--- config.mk ---
export PLATFORM = ihp-sg13g2
export DESIGN_NAME = vector_readout_flat
export DESIGN_NICKNAME = d
export VERILOG_FILES = /design/src/rtl/vector_readout_pkg.sv /design/src/rtl/vector_readout_if.sv /design/src/rtl/vector_readout.sv /design/src/flat_wrapper.sv
export SDC_FILE = /design/constraint.sdc
export NUM_CORES = 1
export LEC_CHECK = 0
export ABC_AREA = 1
export BUFFER_PORTS_ARGS = -buffer_cell sg13g2_buf_4
export CAP_MARGIN = 30
export CORE_MARGIN = 35
export CORE_UTILIZATION = 35
export DETAILED_ROUTE_END_ITERATION = 8
export PLACE_DENSITY = 0.63
export RECOVER_POWER = 100
export SLEW_MARGIN = 10
export SYNTH_ARGS = -nofsm -noshare
export SYNTH_HDL_FRONTEND = slang
export SYNTH_SLANG_ARGS = --single-unit
--- constraint.sdc ---
create_clock -name clk -period 2.7 [get_ports clk]
set_clock_uncertainty 0.15 [all_clocks]
set_input_delay 0.27 -clock clk [delete_from_list [all_inputs] [get_ports clk]]
set_output_delay 0.27 -clock clk [all_outputs]
set_load 0.01 [all_outputs]
--- src/rtl/vector_readout_pkg.sv ---
// -----------------------------------------------------------------------------
// vector_readout_pkg
// Shared types and default sizes for the vector readout block, which unloads
// one register-file vector as a stream of fp32 words.
//   state_t            : controller state (IDLE, FETCH, STREAM)
//   *_DEF localparams  : default vector, address, word and count widths
// -----------------------------------------------------------------------------
package vector_readout_pkg;

  localparam int DATA_WIDTH_DEF = 512;
  localparam int ADDR_WIDTH_DEF = 5;
  localparam int WORD_WIDTH_DEF = 32;
  localparam int MAX_WORDS_DEF  = DATA_WIDTH_DEF / WORD_WIDTH_DEF;
  localparam int CNT_WIDTH_DEF  = $clog2(MAX_WORDS_DEF + 1);

  typedef enum logic [1:0] {
    IDLE   = 2'd0,
    FETCH  = 2'd1,
    STREAM = 2'd2
  } state_t;

endpackage

--- src/rtl/vector_readout_if.sv ---
// -----------------------------------------------------------------------------
// vector_readout_if
// Bundles the command handshake, register-file read port and output word
// stream of the vector readout block.
//   cmd_valid/cmd_ready/cmd_addr/cmd_num_words : request from the sequencer
//   rf_addr/rf_data                            : register-file read port
//   out_valid/out_ready/out_data/out_last      : word stream to the host side
//   busy/done                                  : status
// Modports: slave = the readout block, master = its environment.
// -----------------------------------------------------------------------------
interface vector_readout_if #(
  parameter int DATA_WIDTH = 512,
  parameter int ADDR_WIDTH = 5,
  parameter int WORD_WIDTH = 32,
  parameter int CNT_WIDTH  = 5
);

  logic                  cmd_valid;
  logic                  cmd_ready;
  logic [ADDR_WIDTH-1:0] cmd_addr;
  logic [CNT_WIDTH-1:0]  cmd_num_words;
  logic [ADDR_WIDTH-1:0] rf_addr;
  logic [DATA_WIDTH-1:0] rf_data;
  logic                  out_valid;
  logic                  out_ready;
  logic [WORD_WIDTH-1:0] out_data;
  logic                  out_last;
  logic                  busy;
  logic                  done;

  modport slave (
    input  cmd_valid, cmd_addr, cmd_num_words,
    output cmd_ready,
    output rf_addr,
    input  rf_data,
    output out_valid, out_data, out_last,
    input  out_ready,
    output busy, done
  );

  modport master (
    output cmd_valid, cmd_addr, cmd_num_words,
    input  cmd_ready,
    input  rf_addr,
    output rf_data,
    input  out_valid, out_data, out_last,
    output out_ready,
    input  busy, done
  );

endinterface

--- src/rtl/vector_readout.sv ---
// -----------------------------------------------------------------------------
// vector_readout
// Reads one DATA_WIDTH-bit vector from the register file and emits it as
// WORD_WIDTH-bit words on a valid/ready stream, element 0 first.
// Ports:
//   clk  : clock
//   rst  : synchronous, active-high reset
//   bus  : vector_readout_if.slave (command, register-file read, word stream,
//          busy/done status)
// Flow: IDLE accepts a command and registers the read address, FETCH spends
// one cycle letting the register file (and its write bypass) settle before
// the vector is captured, STREAM shifts out one word per accepted beat.
// -----------------------------------------------------------------------------
module vector_readout
  import vector_readout_pkg::*;
#(
  parameter int DATA_WIDTH = DATA_WIDTH_DEF,
  parameter int ADDR_WIDTH = ADDR_WIDTH_DEF,
  parameter int WORD_WIDTH = WORD_WIDTH_DEF,
  parameter int MAX_WORDS  = DATA_WIDTH / WORD_WIDTH,
  parameter int CNT_WIDTH  = $clog2(MAX_WORDS + 1)
) (
  input  logic             clk,
  input  logic             rst,
  vector_readout_if.slave  bus
);

  localparam logic [CNT_WIDTH-1:0] MAX_CNT = CNT_WIDTH'(MAX_WORDS);
  localparam logic [CNT_WIDTH-1:0] ONE_CNT = CNT_WIDTH'(1);

  // A zero count, or one larger than a vector holds, means "whole vector".
  function automatic logic [CNT_WIDTH-1:0] clamp_count(input logic [CNT_WIDTH-1:0] n);
    return ((n == '0) || (n > MAX_CNT)) ? MAX_CNT : n;
  endfunction

  state_t                state_q, state_d;
  logic [ADDR_WIDTH-1:0] rf_addr_q, rf_addr_d;
  logic [DATA_WIDTH-1:0] shreg_q, shreg_d;
  logic [CNT_WIDTH-1:0]  remaining_q, remaining_d;
  logic                  done_q, done_d;

  logic cmd_ready;
  logic cmd_fire;
  logic word_fire;
  logic last_word;

  // Held low during reset so no request can slip in on the reset edge.
  assign cmd_ready = (state_q == IDLE) & ~rst;
  assign cmd_fire  = bus.cmd_valid & cmd_ready;
  assign last_word = (remaining_q == ONE_CNT);
  assign word_fire = (state_q == STREAM) & bus.out_ready;

  always_comb begin
    state_d     = state_q;
    rf_addr_d   = rf_addr_q;
    shreg_d     = shreg_q;
    remaining_d = remaining_q;
    done_d      = 1'b0;
    unique case (state_q)
      IDLE: begin
        if (cmd_fire) begin
          rf_addr_d   = bus.cmd_addr;
          remaining_d = clamp_count(bus.cmd_num_words);
          state_d     = FETCH;
        end
      end
      FETCH: begin
        // rf_data already carries any same-cycle write to rf_addr.
        shreg_d = bus.rf_data;
        state_d = STREAM;
      end
      STREAM: begin
        if (word_fire) begin
          shreg_d     = shreg_q >> WORD_WIDTH;
          remaining_d = remaining_q - ONE_CNT;
          if (last_word) begin
            state_d = IDLE;
            done_d  = 1'b1;
          end
        end
      end
      default: state_d = IDLE;
    endcase
  end

  always_ff @(posedge clk) begin
    if (rst) begin
      state_q     <= IDLE;
      rf_addr_q   <= '0;
      shreg_q     <= '0;
      remaining_q <= '0;
      done_q      <= 1'b0;
    end else begin
      state_q     <= state_d;
      rf_addr_q   <= rf_addr_d;
      shreg_q     <= shreg_d;
      remaining_q <= remaining_d;
      done_q      <= done_d;
    end
  end

  assign bus.cmd_ready = cmd_ready;
  assign bus.rf_addr   = rf_addr_q;
  assign bus.out_valid = (state_q == STREAM);
  // Word output is forced to zero outside STREAM so idle leftovers never show.
  assign bus.out_data  = (state_q == STREAM) ? shreg_q[WORD_WIDTH-1:0] : '0;
  assign bus.out_last  = (state_q == STREAM) & last_word;
  assign bus.busy      = (state_q != IDLE);
  assign bus.done      = done_q;

endmodule

--- src/flat_wrapper.sv ---
// flat-port wrapper written by rule: the top's interface ports become plain ports
module vector_readout_flat import vector_readout_pkg::*;
#(
  parameter int DATA_WIDTH = DATA_WIDTH_DEF,
  parameter int ADDR_WIDTH = ADDR_WIDTH_DEF,
  parameter int WORD_WIDTH = WORD_WIDTH_DEF,
  parameter int MAX_WORDS  = DATA_WIDTH / WORD_WIDTH,
  parameter int CNT_WIDTH  = $clog2(MAX_WORDS + 1)
)
  (clk, rst, bus_cmd_valid, bus_cmd_addr, bus_cmd_num_words, bus_cmd_ready, bus_rf_addr, bus_rf_data, bus_out_valid, bus_out_data, bus_out_last, bus_out_ready, bus_busy, bus_done);
  vector_readout_if #(.DATA_WIDTH(DATA_WIDTH), .ADDR_WIDTH(ADDR_WIDTH), .WORD_WIDTH(WORD_WIDTH), .CNT_WIDTH(CNT_WIDTH)) bus_i ();
  input  logic clk;
  input  logic rst;
  input wire logic [$bits(bus_i.cmd_valid)-1:0] bus_cmd_valid;
  input wire logic [$bits(bus_i.cmd_addr)-1:0] bus_cmd_addr;
  input wire logic [$bits(bus_i.cmd_num_words)-1:0] bus_cmd_num_words;
  output wire logic [$bits(bus_i.cmd_ready)-1:0] bus_cmd_ready;
  output wire logic [$bits(bus_i.rf_addr)-1:0] bus_rf_addr;
  input wire logic [$bits(bus_i.rf_data)-1:0] bus_rf_data;
  output wire logic [$bits(bus_i.out_valid)-1:0] bus_out_valid;
  output wire logic [$bits(bus_i.out_data)-1:0] bus_out_data;
  output wire logic [$bits(bus_i.out_last)-1:0] bus_out_last;
  input wire logic [$bits(bus_i.out_ready)-1:0] bus_out_ready;
  output wire logic [$bits(bus_i.busy)-1:0] bus_busy;
  output wire logic [$bits(bus_i.done)-1:0] bus_done;
  assign bus_i.cmd_valid = bus_cmd_valid;
  assign bus_i.cmd_addr = bus_cmd_addr;
  assign bus_i.cmd_num_words = bus_cmd_num_words;
  assign bus_cmd_ready = bus_i.cmd_ready;
  assign bus_rf_addr = bus_i.rf_addr;
  assign bus_i.rf_data = bus_rf_data;
  assign bus_out_valid = bus_i.out_valid;
  assign bus_out_data = bus_i.out_data;
  assign bus_out_last = bus_i.out_last;
  assign bus_i.out_ready = bus_out_ready;
  assign bus_busy = bus_i.busy;
  assign bus_done = bus_i.done;
  vector_readout #(.DATA_WIDTH(DATA_WIDTH), .ADDR_WIDTH(ADDR_WIDTH), .WORD_WIDTH(WORD_WIDTH), .MAX_WORDS(MAX_WORDS), .CNT_WIDTH(CNT_WIDTH)) u_core (.clk(clk), .rst(rst), .bus(bus_i));
endmodule
### Word-level counts from Yosys, hierarchy flattened

Index checks and enable logic that the tools add are counted.

* register bits: 525
* word-level logic and storage cells: 43

* $add $sub $neg: 1
* order comparisons: 1
* equality and inequality tests: 6
* mux-type cells: 12
* bitwise logic cells: 7
* reduce and logical (&&, ||, !) cells: 11

Operator list (count)
* $pmux W512 S2: 1
* $mux W512: 1
* $mux W32: 1
* $mux W5: 3
* $pmux W5 S2: 1
* $mux W2: 3
* $ne A2 B1 Y1 const B: 3
* $pmux W2 S3: 1
* $reduce_and A3 Y1: 2
* $reduce_bool A2 Y1: 3
* $eq A5 B1 Y1 const B: 1
* $gt A5 B5 Y1 const B: 1
* $logic_not A5 Y1: 1
* $sub A5 B1 Y5 const B: 1
* $and A1 B1 Y1: 4
* $reduce_and A2 Y1: 2
* $not A1 Y1: 3
* $reduce_or A3 Y1: 1
* $eq A2 B1 Y1 const B: 1
* $eq A2 B2 Y1 const B: 1
* $logic_not A2 Y1: 1
* $logic_or A1 B1 Y1: 1
* $mux W1: 1

### Longest topological paths before layout

Gate-level depths: netlist of the first run.

* depth after elaboration: 5
* mapped depth: 12
* mapped depth without buffers: 7

### Least setup slack after synthesis of the first run

OpenSTA, ideal clock, no wires.

* path type: register to register
* from: register u_core.state_q[1]
* to: register u_core.shreg_q[43]
* arrival: 0.994 ns
* slack: 1.431 ns
* stages on the path, launching flop included: 13
* path buffers: 5
* cells stage by stage: dfrbpq_1 -> inv_2 -> nor2_2 -> buf_8 -> nand2_2 -> o21ai_1 -> buf_8 -> inv_8 -> buf_16 -> buf_16 -> buf_16 -> o21ai_1 -> a21oi_1

* cells in the longest elaborated chain, start to end: 4
* elaborated cells between the ends (all ways): 7
* those cells by class: 3 x eq/ne; 1 x mux; 1 x bitwise; 2 x reduce/logical

Ends and longest elaborated chain
* from (decl): line vector_readout.sv:36 `state_t state_q, state_d;`
* from (signal assigned): line vector_readout.sv:94 `state_q <= state_d;`
* $eq A2 B2 Y1 *
* net bus_out_valid: line flat_wrapper.sv:20 `output wire logic [$bits(bus_i.out_valid)-1:0] bus_out_valid;`
* $and A1 B1 Y1: line vector_readout.sv:51 `assign word_fire = (state_q == STREAM) & bus.out_ready;`
* $ne A2 B1 Y1 (no line)
* $reduce_and A2 Y1 (no line)
* to (signal assigned): line vector_readout.sv:96 `shreg_q <= shreg_d;`
* to (decl): line vector_readout.sv:38 `logic [DATA_WIDTH-1:0] shreg_q, shreg_d;`

Mark *: on every way through the listed nets, which the timed path passes. The rest lies on a longest branch.
A chain may end at the register's enable or synchronous reset.

### Worst setup path after layout of the first run

* from: register u_core.state_q[0]
* to: output bus_out_data[29]

* cells in the longest elaborated chain, start to end: 2

Ends and longest elaborated chain
* $eq A2 B2 Y1: line vector_readout.sv:106 `assign bus.out_data = (state_q == STREAM) ? shreg_q[WORD_WIDTH-1:0] : '0;`
* $mux W32: line vector_readout.sv:106
* to (decl): line flat_wrapper.sv:21 `output wire logic [$bits(bus_i.out_data)-1:0] bus_out_data;`

Every way passes these cells.

==> results.md, run 1 <==
- Outcome: complete, but fails checks
- Failing checks: max-fanout violations
- Worst slew pin tran: 0.648 ns
- PostCTS Resize Cnt: 0
- Critical Path RT: 2.28 ns
- Max-Cap Viols: 0
- Overflow after GRT: 0
- Max rail drop VDD: a little over 0.007 V
- CTS Root Cell: buf_16
- All-layer global routing usage: a little under a tenth
- Hold path startpoint: bus_rf_data[345]
- Tapcells: 0
- # setup viols final: 0
- I/O pins: 568
- Power, Total: roughly 24000 µW
- Post-synthesis sequential area ratio: 52.0%
- Clk buf depth: 3
- Cells after Synth: between 2000 and 3000
- GP Congestion: roughly 0.59
- Synthesis-to-finish area growth: 45.1%
- Cts bufs inserted: 83
- Ratio of cells with drive above 1 in the final layout: 13.4%
- Commonest non-fill, non-tap cell in the layout: a21oi_1
- Critical Path Stages: 8
- Post-synthesis xor/xnor area fraction: less than 1%
- Main flop type after synthesis: dfrbpq_1
- First-pass iteration count of the detailed router: 5
- Cell mode on critical path: buf_1
- Area of the multi-input gates: ~19000 µm²
- Clock slew at reported path FFs: 0.03 ns
- Worst setup EP type: output port
- Crit path kind: register to output port
- Vias/cell: 5.60
- Largest family of logic cells by synthesized area: compound AO/OA/AOI/OAI gates
- CP cell instances: inv_1, nand2_1, buf_1, buf_1, buf_1, buf_1, nor2b_1, dlygate4sd2_1
- Pwr Density: ~340 nW/µm²
- Placement Rows: 98
- Finished Core Util: 51.6%
- Core Area: 139000 µm²
- CP top delay family: buffers and inverters
- IO Port Bufs: 567
- Post-route ant nets: 0
- Final hold viol count: 0
- DRC viols: 0
- Mux cell area share after synthesis: 0%
- Syn_area_per_cell: roughly 17 µm²
- Final Cycle Share: 83.8%
- Max-fanout violation count: 1
- Net Switching: 4900 µW
- DRT iter0 DRCs: 1508
- Sink Count: 525
- Area share of the largest cell type after synthesis: 52.0%
- Slowest cell on crit path: buf_1
- Avg WL per Cell: 31.1 µm
- Yosys synthesis warning count: 1
- Part of the power in registers: 51.9%
- Top cells by area, synth: dfrbpq_1, a21oi_1, nor2b_1
- Routed wire length: 147000 µm
- Hold_ws: 0.0430 ns
- Post-CTS setup repair buffer count: 0
- Die Y: between 400 and 500 µm
- Fmax: 442 MHz
- WP buf/inv: 6
- Pint: approximately 19000 µW
- First-pass GRT wire length: 208000 µm
- FF-to-FF Start: u_core.state_q[1]$_SDFFE_PP0P_
- H-tree depth: 4
- Worst skew pair latency: around 0.34 ns
- Final net count: 5228
- R2r setup slk: 0.44 ns
- Crit-path max cell delay: 0.26 ns
- Starting Density: 35.5%
- Yosys cell types: 25
- Crit path arrival time: 1.84 ns
- Vias in the first global route: 26600
- Die width: 446 µm
- RSZ-0062 raised after global routing: false
- CTS tree: built
- Via count: around 26000
- Tmin final: around 2.3 ns
- Post-CTS Hold Buffers: 468
- CP endpoint: bus_out_data[29]
- Worst Setup SP: u_core.state_q[0]$_SDFFE_PP0P_
- Clock Power Share: between 30% and 40%
- Simple-Gate Fraction of Synth Area: between 10% and 20%
- Comb power frac: 16.0%
- Synth area leader: dfrbpq_1
- Synthesized area: between 40000 and 50000 µm²
- Reg area: between 20000 and 30000 µm²
- Lkg Pwr: 4.81 µW
- Compound-Gate Fraction of Synth Area: 27.6%
- Worst reg2reg endpoint: u_core.shreg_q[452]$_SDFFE_PP0P_
- Relative slew slack: 74.1%
- Post-DP HPWL: 115000 µm
- Diodes inserted: 0
- Max Slew Vio Count: 0
- Crit path max fanout: 8
- Crit start category: register
- Hold Crit Class: input port to register
- Worst Reg-to-Reg Cells: 13
- Sw frac: 20.3%
- Largest net degree at the start of global routing: 17
- Die ar.: 199000 µm²
- Post-synthesis register bit count: between 500 and 600
- Initial antenna violation count: 0
- Setup total negative slack: 0 ns
- Fill count: 7658
- Most frequent cells in the layout: a21oi_1, buf_4, dfrbpq_1, tiehi, nor2b_1
-- per-layer routing --
layer	vias to the layer above	wire length, µm	GRT usage, %
Metal5	-	85	0
Metal4	16	4790	0.331
Metal3	606	63000	14.5
Metal2	12100	78800	23.3
Metal1	13700	-	-
-- state kept, by name (all words and copies together) (netlist names) --
signal and flops:
u_core.bus.done 1, u_core.remaining_q 5, u_core.state_q 2, u_core.shreg_q 512, u_core.bus.rf_addr 5
-- power groups by stage --
stage | Combinational [µW] | Sequential [µW] | Clock (µW)
finish | 3860 | 12600 | 7760
global placement | 3330 | 12600 | 0
floorplan | 2860 | 12400 | 0
detailed placement | 3380 | 12600 | 0
CTS | 3860 | 12600 | 7850
global route | 4240 | 12600 | 8140
-- worst register-to-register path: cells and delay by family (launching register included) --
kind / cells / stage delay [ns]
AOI/OAI and AO/OA: 3 / 0.42
and+or+nand+nor: 2 / 0.19
buffers and inverters: 8 / 1.16
DFF: 1 / 0.21
-- how the worst min path moves through the flow --
stage	end	slack, ns	cells past startpoint
after global placement	u_core.bus.rf_addr[3]$_SDFFE_PP0P_	0.14	2
after CTS	u_core.shreg_q[201]$_SDFFE_PP0P_	0.0002	3
after detailed placement	u_core.bus.rf_addr[2]$_SDFFE_PP0P_	0.14	2
after floorplan	u_core.shreg_q[480]$_SDFFE_PP0P_	0.14	2
after global routing	u_core.shreg_q[303]$_SDFFE_PP0P_	0.01	3
final	u_core.shreg_q[345]$_SDFFE_PP0P_	0.04	3
-- cell usage after synthesis (all sizes together) (2+ instances only) --
cell type,number
a22oi,36
inv,21
nand3,9
dfrbpq,525
nor2b,512
buf,290
nor2,40
nand2,10
a21oi,969
xnor2,2
o21ai,491
nor3,2
-- logic make-up after synthesis --
family | count (synthesis)
flip-flops | 525
XOR/XNOR | 2
AO/OA/AOI/OAI | 1496
other | 1
AND/OR/NAND/NOR | 576
buffers and inverters | 311
-- stage by stage --
| stage | area [µm²] | std cells | setup WS (ns) |
|---|---|---|---|
| after floorplan | 53300 | 3435 | 1.43 |
| after global placement | 60000 | 4149 | 0.580 |
| after detailed placement | 60000 | 4149 | 0.527 |
| after CTS | 72100 | 4715 | 0.516 |
| after global routing | 71800 | 4715 | 0.201 |
| final | 71800 | 4715 | 0.437 |
-- final cells by class --
type	count	share of cell area, %
clock buffer	98	6.16
inverter	21	0.187
multi-input combinational	2074	26.2
sequential	525	35.8
tie	525	5.31
timing repair buffer	1472	26.3
(Power assumes the default switching activity.)
==> run 2, diff against run 1 <==
==> constraint.sdc (replaced) <==
create_clock -name clk -period 2.1 [get_ports clk]
set_clock_uncertainty 0.15 [all_clocks]
set_input_delay 0.21 -clock clk [delete_from_list [all_inputs] [get_ports clk]]
set_output_delay 0.21 -clock clk [all_outputs]
set_load 0.01 [all_outputs]
==> run 2 against run 1 <==
  * The flow still finishes with violations (max-fanout violations)
  * Via count is 2.9% higher
  * Setup slack worse by 0.38 ns
  * Register-to-register slack got worse by 0.23 ns
  * Largest power group unchanged
  * Critical path type is now input port to register
  * Sequential power up 28%
  * Clock power grew 29%
  * Final area increased by 1.9%
  * Combinational power is 34% higher
  * Critical endpoint is now u_core.bus.rf_addr[3]$_SDFFE_PP0P_
  * First-iteration DRC count rose by 10%
==> results.md, run 2 (synthesis gave the netlist of run 1 again) <==
- Starting Density: 35.5% (unchanged)
- Max rail drop VDD: 0.00841 V (was 0.00720 V)
- Most frequent cells in the layout: a21oi_1, buf_4, dlygate4sd3_1 (was a21oi_1, buf_4, dfrbpq_1, tiehi, nor2b_1)
- Ratio of cells with drive above 1 in the final layout: 13.7% (was 13.4%)
- Failing checks: max-fanout violations (unchanged)
- Core Area: 139000 µm² (unchanged)
- DRT iter0 DRCs: 1665 (was 1508)
- GR Metal2 Demand/Resource: 24.5% (was 23.3%)
- Worst skew pair latency: 0.35 ns (was 0.34 ns)
- Grt Metal3 use: 14.8% (was 14.5%)
- Outcome: complete, but fails checks (unchanged)
- I/O pins: 568 (unchanged)
- Hold Crit Class: register to register (was input port to register)
- Post-route ant nets: 0 (unchanged)
- Tapcells: 0 (unchanged)
- Relative slew slack: 84.6% (was 74.1%)
- Setup total negative slack: 0 ns (unchanged)
- Worst slack, placed: 0.393 ns (was 0.527 ns)
- CTS Root Cell: buf_16 (unchanged)
- Sink Count: 525 (unchanged)
- Crit start category: input port (was register)
- Fill count: 7414 (was 7658)
- Fmax: 490 MHz
- IO Port Bufs: 567 (unchanged)
- First-pass GRT wire length: 217000 µm (was 208000 µm)
- Vias in the first global route: 27400 (was 26600)
- Die Y: 446 µm (unchanged)
- GR peak layer: Metal2 (unchanged)
- Largest net degree at the start of global routing: 17 (unchanged)
- Clk buf depth: 3 (unchanged)
- Area of the multi-input gates: 18800 µm² (about the same)
- Initial antenna violation count: 2 (was 0)
- Post-CTS setup repair buffer count: 0 (unchanged)
- Max Slew Vio Count: 0 (unchanged)
- RSZ-0062 raised after global routing: false (unchanged)
- Routed wire length: 152000 µm (was 147000 µm)
- Cts bufs inserted: 83 (unchanged)
- Reg area: 25700 µm² (unchanged)
- Worst setup EP type: register (was output port)
- Avg WL per Cell: 31.7 µm (was 31.1 µm)
- Pwr Density: 429 nW/µm² (was 337 nW/µm²)
- Setup ws final: 0.0602 ns (was 0.437 ns)
- Final net count: 5327 (was 5228)
- Critical Path RT: 2.15 ns (was 2.28 ns)
- H-tree depth: 4 (unchanged)
- Crit path kind: input port to register (was register to output port)
- Crit path arrival time: 2.09 ns (was 1.84 ns)
- Die width: 446 µm (unchanged)
- Commonest non-fill, non-tap cell in the layout: a21oi_1 (unchanged)
- Crit path max fanout: 8 (unchanged)
- All-layer global routing usage: 9.67% (was 9.30%)
- Final Cycle Share: between 90% and 100%
- DRC viols: 0 (unchanged)
- First-pass iteration count of the detailed router: 5 (unchanged)
- Max-Cap Viols: 0 (unchanged)
- Number of flip-flops in the largest register: 512 (unchanged)
- Final hold viol count: 0 (unchanged)
- Clock slew at reported path FFs: 0.03 ns (about the same)
- Worst slew pin tran: 0.387 ns (was 0.648 ns)
- Max-fanout violation count: 1 (unchanged)
- CTS tree: built (unchanged)
- Tmin final: between 2 and 2.5 ns
- GP Congestion: 0.591 (was 0.588)
- Vias/cell: 5.64 (was 5.60)
- # setup viols final: 0 (unchanged)
- Lkg Pwr: 4.79 µW (was 4.81 µW)
- Synthesis-to-finish area growth: 47.9% (was 45.1%)
- Via count: 27200 (was 26400)
- Metal4 Use GR: 0.305% (was 0.331%)
- Post-DP HPWL: 116000 µm (was 115000 µm)
- Most flop-heavy register: u_core.shreg_q (unchanged)
- Placement Rows: 98 (unchanged)
- Overflow after GRT: 0 (unchanged)
- Die ar.: 199000 µm² (unchanged)
## run 2: cell types whose count changed in the layout (fill, tap and decap cells not counted), moves of 2 or more
cell	delta
buf_2	+16
buf_8	+3
buf_4	+5
nand2_2	+2
nand2_1	-2
dlygate4sd2_1	-11
dlygate4sd3_1	+60
buf_1	+25
## run 2: power by group
part           total (µW)  internal (µW)  switching, µW
combinational        5170           2620           2550
sequential          16100          15600            592
clock               10000           6730           3310
## run 2: critical path, stage by stage
cell           delay (ns)
dlygate4sd3_1        0.38
buf_1                0.14
inv_1                0.33
buf_2                0.24
buf_1                0.19
nand3_1              0.12
o21ai_1              0.06
dlygate4sd3_1        0.42
## run 2: path summary, 6_finish.rpt
| path | start | endpoint | slack (ns) | cells after the start |
|---|---|---|---|---|
| setup / recovery | rst | u_core.bus.rf_addr[3]$_SDFFE_PP0P_ | 0.06 | 8 |
| hold / removal | u_core.bus.rf_addr[0]$_SDFFE_PP0P_ | u_core.bus.rf_addr[0]$_SDFFE_PP0P_ | 0.15 | 2 |
| setup reg to reg | u_core.state_q[0]$_SDFFE_PP0P_ | u_core.shreg_q[175]$_SDFFE_PP0P_ | 0.21 | 10 |
| hold reg to reg | u_core.bus.rf_addr[0]$_SDFFE_PP0P_ | u_core.bus.rf_addr[0]$_SDFFE_PP0P_ | 0.15 | 2 |
## run 2: timing repair
| item | CTS | global route |
|---|---|---|
| endpoints found under the hold margin | 523 | 3 |
| setup endpoints to repair | 0 | 23 |
| hold buffers | 525 | 3 |
| resized for setup | 0 | 1 |
## run 2: metrics by stage
step | cell area, µm² | total power, µW | hold WS (ns) | cells | utilization [%]
after global placement | 60500 | 20600 | 0.137 | 4188 | 43.5
after CTS | 73500 | 31500 | 0.00663 | 4811 | 52.8
after global routing | 73100 | 32500 | 0.0409 | 4814 | 52.5
final | 73100 | 31400 | 0.148 | 4815 | 52.5
after detailed placement | 60500 | 20700 | 0.141 | 4188 | 43.5
after floorplan | 53300 | 19600 | 0.137 | 3435 | -
## run 2: cell type report
class,count,area share [%]
Tie cell,525,5.21
Sequential cell,525,35.2
Antenna cell,1,0.00744
Timing Repair Buffer,1571,27.7
Inverter,21,0.179
Multi-Input combinational cell,2074,25.7
Clock buffer,98,6.05
## run 2: layer usage
layer,wire [µm],up-vias
Metal4,5810,2
Metal2,82100,12500
Metal1,-,13900
Metal3,64500,762
Metal5,2,-
==> run 3, diff against run 2 <==
--- a/config.mk
+++ b/config.mk
@@ -8,6 +8,7 @@
 export ABC_AREA = 1
 export BUFFER_PORTS_ARGS = -buffer_cell sg13g2_buf_4
 export CAP_MARGIN = 30
+export CORE_ASPECT_RATIO = 0.8
 export CORE_MARGIN = 35
 export CORE_UTILIZATION = 35
 export DETAILED_ROUTE_END_ITERATION = 8
==> run 3 against run 2 <==
  * The run still ends with max-fanout violations unresolved
  * Routed wire length down 1.1%
  * Register-to-register slack about the same
  * Maximum frequency is 7.5% higher
  * Sequential share of layout area fell by 0.11 points
  * Critical path type is now register to output port
  * Largest power group unchanged
  * Highest routed layer unchanged
==> results.md, run 3 (synthesis gave the netlist of run 1 again) <==
- Lkg Pwr: 4.79 µW (about the same)
- Worst slack, placed: 0.268 ns (was 0.393 ns)
- Fill count: 7565 (was 7414)
- Worst slew pin tran: 0.349 ns (was 0.387 ns)
- Avg WL per Cell: 31.2 µm (was 31.7 µm)
- Vias in the first global route: 27900 (was 27400)
- Metal2 Routed Length: 77500 µm (was 82100 µm)
- Setup ws final: 0.202 ns (was 0.0602 ns)
- IO Port Bufs: 567 (unchanged)
- Most flop-heavy register: u_core.shreg_q (unchanged)
- First-pass GRT wire length: 217000 µm (about the same)
- DRC viols: 0 (unchanged)
- Sink Count: 525 (unchanged)
- WL Metal4: 4560 µm (was 5810 µm)
- Failing checks: max-fanout violations (unchanged)
- Largest net degree at the start of global routing: 17 (unchanged)
- Overflow after GRT: 0 (unchanged)
- # setup viols final: 0 (unchanged)
- Via count: 26700 (was 27200)
- Tmin final: 1.90 ns (was 2.04 ns)
- Crit start category: register (was input port)
- Max Slew Vio Count: 0 (unchanged)
- Initial antenna violation count: 1 (was 2)
- First-pass iteration count of the detailed router: 5 (unchanged)
- Die ar.: 199000 µm² (about the same)
- Final Cycle Share: 90.4% (was 97.1%)
- Routed wire length: 151000 µm (was 152000 µm)
- Cts bufs inserted: 83 (unchanged)
- Die width: 490 µm (was 446 µm)
- All-layer global routing usage: 9.54% (was 9.67%)
- Critical Path RT: 1.74 ns (was 2.15 ns)
- Final hold viol count: 0 (unchanged)
- RSZ-0062 raised after global routing: false (unchanged)
- Final non-filler cell total: 4834 (was 4815)
- Wire length on Metal3: 68700 µm (was 64500 µm)
- Pwr Density: 427 nW/µm² (was 429 nW/µm²)
- Worst Reg-to-Reg Cells: 10 (unchanged)
- Placement Rows: 88 (was 98)
- Hold Path Stages: 3 (was 2)
- Post-route ant nets: 0 (unchanged)
- Worst setup EP type: output port (was register)
- CTS tree: built (unchanged)
- Clock slew at reported path FFs: 0.03 ns (about the same)
- Worst skew pair latency: 0.34 ns (was 0.35 ns)
- Hold Crit Class: input port to register (was register to register)
- Final net count: 5346 (was 5327)
- Setup total negative slack: 0 ns (unchanged)
- Outcome: complete, but fails checks (unchanged)
- Hold path startpoint: bus_rf_data[381] (was u_core.bus.rf_addr[0]$_SDFFE_PP0P_)
- Ratio of cells with drive above 1 in the final layout: 14.0% (was 13.7%)
- I/O pins: 568 (unchanged)
- Relative slew slack: 86.1% (was 84.6%)
- Crit path max fanout: 8 (unchanged)
- Max-fanout violation count: 2 (was 1)
- Fmax: 527 MHz (was 490 MHz)
- Commonest non-fill, non-tap cell in the layout: a21oi_1 (unchanged)
- DRT iter0 DRCs: 1467 (was 1665)
- Max-Cap Viols: 0 (unchanged)
- Most frequent cells in the layout: a21oi_1, buf_4, dfrbpq_1, tiehi, dlygate4sd3_1 (was a21oi_1, buf_4, dlygate4sd3_1)
- Clk buf depth: 3 (unchanged)
- R2r setup slk: 0.21 ns (about the same)
- Worst hold endpoint: u_core.shreg_q[381]$_SDFFE_PP0P_ (was u_core.bus.rf_addr[0]$_SDFFE_PP0P_)
- Die Y: 406 µm (was 446 µm)
- CTS Root Cell: buf_16 (unchanged)
- GP Congestion: 0.589 (was 0.591)
- Post-DP HPWL: 115000 µm (was 116000 µm)
- Placed Cells: 4215 (was 4188)
- H-tree depth: 4 (unchanged)
- Crit path arrival time: 1.54 ns (was 2.09 ns)
- Starting Density: 35.4% (was 35.5%)
- Vias/cell: 5.53 (was 5.64)
- Number of flip-flops in the largest register: 512 (unchanged)
- Synthesis-to-finish area growth: 48.3% (was 47.9%)
- Crit path kind: register to output port (was input port to register)
- FF-to-FF Start: u_core.state_q[0]$_SDFFE_PP0P_ (unchanged)
- Power, Total: 31400 µW (about the same)
- Core Area: 140000 µm² (was 139000 µm²)
- Post-CTS setup repair buffer count: 0 (unchanged)
- Max rail drop VDD: 0.00919 V (was 0.00841 V)
- Tapcells: 0 (unchanged)
- Worst reg2reg endpoint: u_core.shreg_q[395]$_SDFFE_PP0P_ (was u_core.shreg_q[175]$_SDFFE_PP0P_)
==> run 3: final cells by class <==
type | count | area, µm² | share of cell area, %
tie | 525 | 3810 | 5.19
timing repair buffer | 1590 | 20500 | 27.9
inverter | 21 | 131 | 0.178
antenna | 1 | 5.44 | 0.00742
multi-input combinational | 2074 | 18800 | 25.6
clock buffer | 98 | 4420 | 6.03
sequential | 525 | 25700 | 35.0
==> run 3: repair_timing <==
item	CTS	global route
endpoints found under the hold margin	518	0
resized for setup	0	1
hold buffers	520	0
setup endpoints to repair	0	8
==> run 3: worst max-delay path by stage <==
stage,from,to,slack [ns],cells after the start
after floorplan,u_core.state_q[1]$_SDFFE_PP0P_,u_core.shreg_q[43]$_SDFFE_PP0P_,0.83,12
after global placement,bus_out_ready,u_core.shreg_q[301]$_SDFFE_PP0P_,0.37,11
after detailed placement,u_core.state_q[0]$_SDFFE_PP0P_,u_core.shreg_q[45]$_SDFFE_PP0P_,0.27,10
after CTS,u_core.state_q[0]$_SDFFE_PP0P_,bus_out_data[11],0.09,8
after global routing,u_core.state_q[0]$_SDFFE_PP0P_,u_core.shreg_q[396]$_SDFFE_PP0P_,0.03,10
final,u_core.state_q[0]$_SDFFE_PP0P_,bus_out_data[5],0.20,8
==> run 3: power breakdown <==
part	switching (µW)	internal [µW]	total (µW)
logic	2550	2660	5210
clock network	3280	6730	10000
registers	572	15600	16100
==> run 3: metrics by stage <==
| step | hold WS, ns | cell area [µm²] | utilization, % |
|---|---|---|---|
| 5_1_grt | 0.0230 | 73400 | 52.5 |
| 3_5_place_dp | 0.142 | 60800 | 43.5 |
| 2_1_floorplan | 0.137 | 53300 | - |
| 4_1_cts | 0.00953 | 73700 | 52.8 |
| 3_3_place_gp | 0.139 | 60800 | 43.5 |
| 6_report | 0.0401 | 73400 | 52.5 |
==> run 3: worst max-delay path: stages, from the launching register on <==
cell and delay, ns:
dfrbpq_1 0.21, inv_2 0.05, nand2_2 0.13, buf_8 0.15, buf_1 0.17, buf_1 0.20
buf_1 0.12, nor2b_1 0.06, buf_1 0.12
==> run 3: layer usage <==
layer,global-route usage [%],share of wire (%),vias up
Metal1,-,-,13900
Metal3,15.8,46,570
Metal4,0.373,3.0,8
Metal2,22.7,51,12200
Metal5,0,0.019,-
